**src/rtl/fibo_word_packer_pkg.sv**
```systemverilog
// fibo_word_packer_pkg: shared types and constants for the Fibonacci word packer.
package fibo_word_packer_pkg;
    localparam int FIFO_DEPTH = 2;
    localparam int HIST_FULL = 2;
    localparam int MAX_LANES = 8;
    typedef logic [7:0] term_t;
    typedef struct packed {
        logic [8*MAX_LANES-1:0] data;
        logic                   err;
    } pword_t;
endpackage

```
**src/rtl/fibo_word_fifo2.sv**
```systemverilog
// fibo_word_fifo2: two-entry valid/ready FIFO with a registered head entry.
module fibo_word_fifo2
    import fibo_word_packer_pkg::*;
#(
    parameter type T = pword_t
) (
    input  logic       clk,
    input  logic       rst,
    input  logic       clr,
    input  logic       push,
    input  T           push_data,
    input  logic       pop,
    output T           head,
    output logic [1:0] count
);
    T           e0_q, e0_d, e1_q, e1_d;
    logic [1:0] count_q, count_d, c;
    logic       do_pop, do_push;

    always_comb begin
        do_pop = pop && count_q != 2'd0;
        do_push = push && (count_q != 2'(FIFO_DEPTH) || do_pop);
        c = count_q - {1'b0, do_pop};
        e0_d = do_pop ? e1_q : e0_q;
        e1_d = e1_q;
        if (do_push && c == 2'd0) e0_d = push_data;
        if (do_push && c != 2'd0) e1_d = push_data;
        count_d = c + {1'b0, do_push};
        if (clr) begin
            e0_d = '0;
            e1_d = '0;
            count_d = '0;
        end
    end

    always_ff @(posedge clk or posedge rst) begin
        if (rst) begin
            e0_q <= '0;
            e1_q <= '0;
            count_q <= '0;
        end else begin
            e0_q <= e0_d;
            e1_q <= e1_d;
            count_q <= count_d;
        end
    end

    assign head = e0_q;
    assign count = count_q;
endmodule

```
**src/rtl/fibo_word_packer.sv**
```systemverilog
// fibo_word_packer: checks Fibonacci byte terms and packs LANES of them per little-endian word.
module fibo_word_packer
    import fibo_word_packer_pkg::*;
#(
    parameter int LANES = 4,
    parameter bit CHECK_EN = 1'b1,
    parameter int ERRCNT_W = 8
) (
    input  logic                 clk,
    input  logic                 rst,
    input  logic                 clr,
    input  logic [7:0]           in_data,
    input  logic                 in_valid,
    output logic                 in_ready,
    output logic [8*LANES-1:0]   out_data,
    output logic                 out_err,
    output logic                 out_valid,
    input  logic                 out_ready,
    output logic                 err_sticky,
    output logic [ERRCNT_W-1:0]  err_cnt,
    output logic [15:0]          word_cnt
);
    localparam int LW = $clog2(LANES);
    localparam int DW = 8 * LANES;
    typedef struct packed {
        logic [DW-1:0] data;
        logic          err;
    } word_t;

    logic [LW-1:0]       lane_q, lane_d;
    logic [DW-1:0]       asm_q, asm_d;
    logic                werr_q, werr_d;
    logic [1:0]          hist_q, hist_d;
    term_t               p1_q, p1_d, p2_q, p2_d, sum;
    logic                sticky_q, sticky_d;
    logic [ERRCNT_W-1:0] ecnt_q, ecnt_d;
    logic [15:0]         wcnt_q, wcnt_d;
    logic                last, accept, mismatch, push;
    logic [1:0]          fifo_count;
    word_t               push_word, head;

    // in_ready looks only at registered state, never at out_ready
    assign last = lane_q == LW'(LANES - 1);
    assign in_ready = !(last && fifo_count == 2'(FIFO_DEPTH));
    assign accept = in_valid && in_ready && !clr;
    assign sum = p1_q + p2_q;
    assign mismatch = CHECK_EN && accept && hist_q == 2'(HIST_FULL) && in_data != sum;
    assign push = accept && last;
    assign push_word = {asm_d, werr_q | mismatch};

    always_comb begin
        asm_d = asm_q;
        if (accept) asm_d[8*lane_q +: 8] = in_data;
        lane_d = accept ? lane_q + 1'b1 : lane_q;
        werr_d = push ? 1'b0 : werr_q | mismatch;
        hist_d = (accept && hist_q != 2'(HIST_FULL)) ? hist_q + 2'd1 : hist_q;
        p1_d = accept ? in_data : p1_q;
        p2_d = accept ? p1_q : p2_q;
        sticky_d = sticky_q | mismatch;
        ecnt_d = (mismatch && ecnt_q != '1) ? ecnt_q + 1'b1 : ecnt_q;
        wcnt_d = push ? wcnt_q + 16'd1 : wcnt_q;
        if (clr) begin
            asm_d = '0;
            lane_d = '0;
            werr_d = 1'b0;
            hist_d = '0;
            p1_d = '0;
            p2_d = '0;
            sticky_d = 1'b0;
            ecnt_d = '0;
            wcnt_d = '0;
        end
    end

    always_ff @(posedge clk or posedge rst) begin
        if (rst) begin
            asm_q <= '0;
            lane_q <= '0;
            werr_q <= 1'b0;
            hist_q <= '0;
            p1_q <= '0;
            p2_q <= '0;
            sticky_q <= 1'b0;
            ecnt_q <= '0;
            wcnt_q <= '0;
        end else begin
            asm_q <= asm_d;
            lane_q <= lane_d;
            werr_q <= werr_d;
            hist_q <= hist_d;
            p1_q <= p1_d;
            p2_q <= p2_d;
            sticky_q <= sticky_d;
            ecnt_q <= ecnt_d;
            wcnt_q <= wcnt_d;
        end
    end

    fibo_word_fifo2 #(.T(word_t)) u_fifo (
        .clk(clk),
        .rst(rst),
        .clr(clr),
        .push(push),
        .push_data(push_word),
        .pop(out_ready),
        .head(head),
        .count(fifo_count)
    );

    assign out_data = head.data;
    assign out_err = head.err;
    assign out_valid = fifo_count != 2'd0;
    assign err_sticky = sticky_q;
    assign err_cnt = ecnt_q;
    assign word_cnt = wcnt_q;
endmodule

```
**config.mk**
```make
export PLATFORM = asap7
export DESIGN_NAME = fibo_word_packer
export DESIGN_NICKNAME = d
export VERILOG_FILES = /design/src/rtl/fibo_word_packer_pkg.sv /design/src/rtl/fibo_word_fifo2.sv /design/src/rtl/fibo_word_packer.sv
export SDC_FILE = /design/constraint.sdc
export NUM_CORES = 1
export LEC_CHECK = 0
export BUFFER_PORTS_ARGS = -buffer_cell BUFx2_ASAP7_75t_R
export CAP_MARGIN = 20
export CORE_ASPECT_RATIO = 0.8
export CORE_MARGIN = 1
export CORE_UTILIZATION = 60
export CORNER = BC
export CTS_CLUSTER_SIZE = 40
export DETAILED_ROUTE_END_ITERATION = 16
export HOLD_SLACK_MARGIN = 6.0
export PLACE_DENSITY = 0.82
export SLEW_MARGIN = 20
export SYNTH_ARGS = -nofsm -noshare
export SYNTH_HDL_FRONTEND = slang
export SYNTH_SLANG_ARGS = --single-unit
```
**constraint.sdc**
```tcl
# times in ps, capacitances in fF
create_clock -name clk -period 740 [get_ports clk]
set_input_delay 37 -clock clk [delete_from_list [all_inputs] [get_ports clk]]
set_output_delay 37 -clock clk [all_outputs]
set_load 0.5 [all_outputs]
```
==> out/qor.csv <==
metric,value,unit
first-pass GRT wire length,3270,um
Critical Path AT,512,ps
"commonest cells after routing, fill and taps aside","DFFASRHQNx1, TIEHIx1, INVx1",
fin util,70.0,%
CTS tree,done,
leading area contributor after synthesis,DFFASRHQNx1,
FF-to-FF End,u_fifo.head[2]$_DFFE_PP0P_,
clock share of power,50.2,%
pin count of the biggest net entering global routing,62,
nets@finish,934,
PwrDens,4220,nW/um^2
"Setup violations, final",0,
# clock sinks,146,
Tot GR Track Use,10.4,%
worst slew pin tran,168,ps
die area,243,um^2
routed via count,7444,
CP Launch Point,lane_q[1]$_DFFE_PP0P_,
VDD IR-drop max,2.32,mV
P&R area growth vs syn,13.6,%
count of pins over their slew limit,0,
IO buf count,72,
worst setup path endpoint,u_fifo.head[2]$_DFFE_PP0P_,
Static Leak,59.4,nW
WP depth,8,
Die H,14.2,um
setup_tns,0,ps
M3 global-route usage,20.2,%
drt first-iter violations,200,
CP max FO,61,
vias in the first global route,6650,
part of the power in registers,35.9,%
critical path's slowest cell,OR3x1,
share of the synthesized area in the top cell type,50.0,%
GRT Max-Usage Layer,M2,
Setup crit start kind,flip-flop,
DP Area,120,um^2
worst reg2reg path depth,8,
"FFs w/ async S/R, synth",100,%
WL final,2010,um
Setup WS pre-CTS,285,ps
"Cell Area, Synth",111,um^2
cell count after placement,979,
Pint,0.000356,W
final cell count without fillers,1021,
GR Util M2,25.4,%
status,"complete, no violations",
RSZ-0062 raised after global routing,no,
top post-synthesis cells by area,"DFFASRHQNx1, OA211x2, AO21x1",
"Seq/Total Area, Yosys",50.0,%
final worst slack,273,ps
Synth Instances,737,
Synth cell types,43,
Chip Width,17.2,um
Fmax,2140,MHz
mean area per synthesized cell,0.150,um^2
dpl hpwl,1340,um
max incr delay on CP,81,ps
final antenna-violating net count,0,
CP Buf/Inv Count,2,
WL/cell,1.97,um
n_diodes,0,
fin area,126,um^2
cell mode on critical path,BUFx3,
layout cell share with drive strength beyond 1,27.9,%
# DRC,0,
worst r2r src,lane_q[1]$_DFFE_PP0P_,
Fin. Hold Viols,0,
# IOs,73,
grt M4 use,2.69,%
Final min period,467,ps
P_sw,0.000175,W
Max clock buf depth,2,
first drt pass iteration count,4,
htree depth,4,
Synthesis Warnings,1,
Comb power frac,13.9,%
Vias/cell,7.29,
largest delay contributor family on the critical path,simple AND/OR/NAND/NOR gates,
CORE AREA,180,um^2
worst min path class,in2reg,
gr ovfl total,0,
root buffer cell,BUFx4,
critical path type,reg2reg,
flop and latch count out of synthesis,146,
r2r setup slk,273,ps
starting density of the core,61.7,%
MaxCap Viol Count,0,
clock latency on the worst-skew pair,63,ps
headroom to the max-slew limit,47.6,%
CP required,786,ps
Row Count,44,
Sw Share,32.9,%
main flop type after synthesis,DFFASRHQNx1,
RD Place Congestion,0.556,
post-route clock period utilization,63.1,%
crit-path cells,NOR2x1 -> AO31x2 -> OR3x1 -> OR3x2 -> BUFx3 -> AO21x1 -> BUFx3 -> OAI22x1,
CTS resizes,0,
CP Capture Type,flip-flop,
"Clk pin slew, worst setup/hold paths",12,ps
Inserted Clock Buffers,17,
Final Skew,4.20,ps
## per-stage QoR
stage               hold slack, ps  power [W]
CTS                           6.19   0.000531
global route                  6.65   0.000546
global placement              38.7   0.000264
finish                        8.29   0.000530
floorplan                     37.3   0.000259
detailed placement            38.7   0.000266
## power by group through the flow
| stage | sequential (W) | combinational, W | clock [W] |
|---|---|---|---|
| 2_1_floorplan | 0.000193 | 0.0000652 | 0 |
| 3_3_place_gp | 0.000194 | 0.0000700 | 0 |
| 3_5_place_dp | 0.000194 | 0.0000719 | 0 |
| 4_1_cts | 0.000190 | 0.0000732 | 0.000268 |
| 5_1_grt | 0.000191 | 0.0000777 | 0.000277 |
| 6_report | 0.000190 | 0.0000738 | 0.000266 |
## state kept, by name, summed over array words and instances (netlist names)
register      count
asm_q            32
lane_q            2
u_fifo.count      2
werr_q            1
hist_q            2
u_fifo.e1_q      33
u_fifo.head      33
word_cnt         16
err_sticky        1
p1_q              8
err_cnt           8
p2_q              8
## cells in the mapped netlist (2+ instances only)
library cell	n
AO21x1	62
NAND2x1	60
AO221x1	2
OR4x1	16
NOR2x1	39
OAI21x1	34
XNOR2x2	17
OA21x2	32
BUFx3	11
OR3x2	3
MAJx2	3
OR2x2	5
OR3x1	22
AND2x2	12
INVx1	90
BUFx6f	4
AND3x1	10
DFFASRHQNx1	146
AND4x1	4
XOR2x2	7
OA211x2	47
AOI21x1	5
AND3x2	2
BUFx2	53
OAI22x1	32
XNOR2x1	2
## layout make-up
| cell class | count | area, um^2 |
|---|---|---|
| sequential | 146 | 55.3 |
| fill | 934 | 53.8 |
| multi-input combinational | 428 | 45.7 |
| clock buffer | 20 | 3.59 |
| inverter | 91 | 4.02 |
| timing repair buffer | 90 | 7.20 |
| tap | 88 | 2.57 |
| tie | 146 | 6.39 |
| clock inverter | 12 | 1.04 |
## cells by family (layout without fill, tap and decap cells)
logic type | Yosys count | count (layout) | share of synthesized area, %
compound gates | 219 | 219 | 22.2
simple gates | 179 | 179 | 14.7
buf+inv | 162 | 213 | 8.79
flops | 146 | 146 | 50.0
xor+xnor | 26 | 26 | 3.79
fa+ha+maj | 4 | 4 | 0.540
other cells | 1 | 146 | 0.0395
## how the worst min path moves through the flow
stage                                            from                     endpoint  slack, ps  depth (start not counted)
after floorplan           u_fifo.head[25]$_DFFE_PP0P_  u_fifo.head[25]$_DFFE_PP0P_         37                          1
after global placement    u_fifo.head[30]$_DFFE_PP0P_  u_fifo.head[30]$_DFFE_PP0P_         39                          1
after detailed placement   u_fifo.head[8]$_DFFE_PP0P_   u_fifo.head[8]$_DFFE_PP0P_         39                          1
after CTS                                  in_data[4]          p1_q[4]$_DFFE_PP0P_          6                          2
after global routing                       in_data[5]          p1_q[5]$_DFFE_PP0P_          7                          2
final                                      in_data[5]           asm_q[5]$_DFF_PP0_          8                          2
## layer usage
metal | vias to the layer above | wire length, um
M7 | - | 0
M3 | 529 | 991
M2 | 4174 | 712
M1 | 2671 | -
M5 | 0 | 57
M4 | 70 | 253
M6 | 0 | 0
## timing repair
action | in CTS | in global routing
setup buffers | 0 | 0
hold buffers | 8 | 2
hold endpoints to repair | 29 | 2
Power figures use the tool's default switching activity.
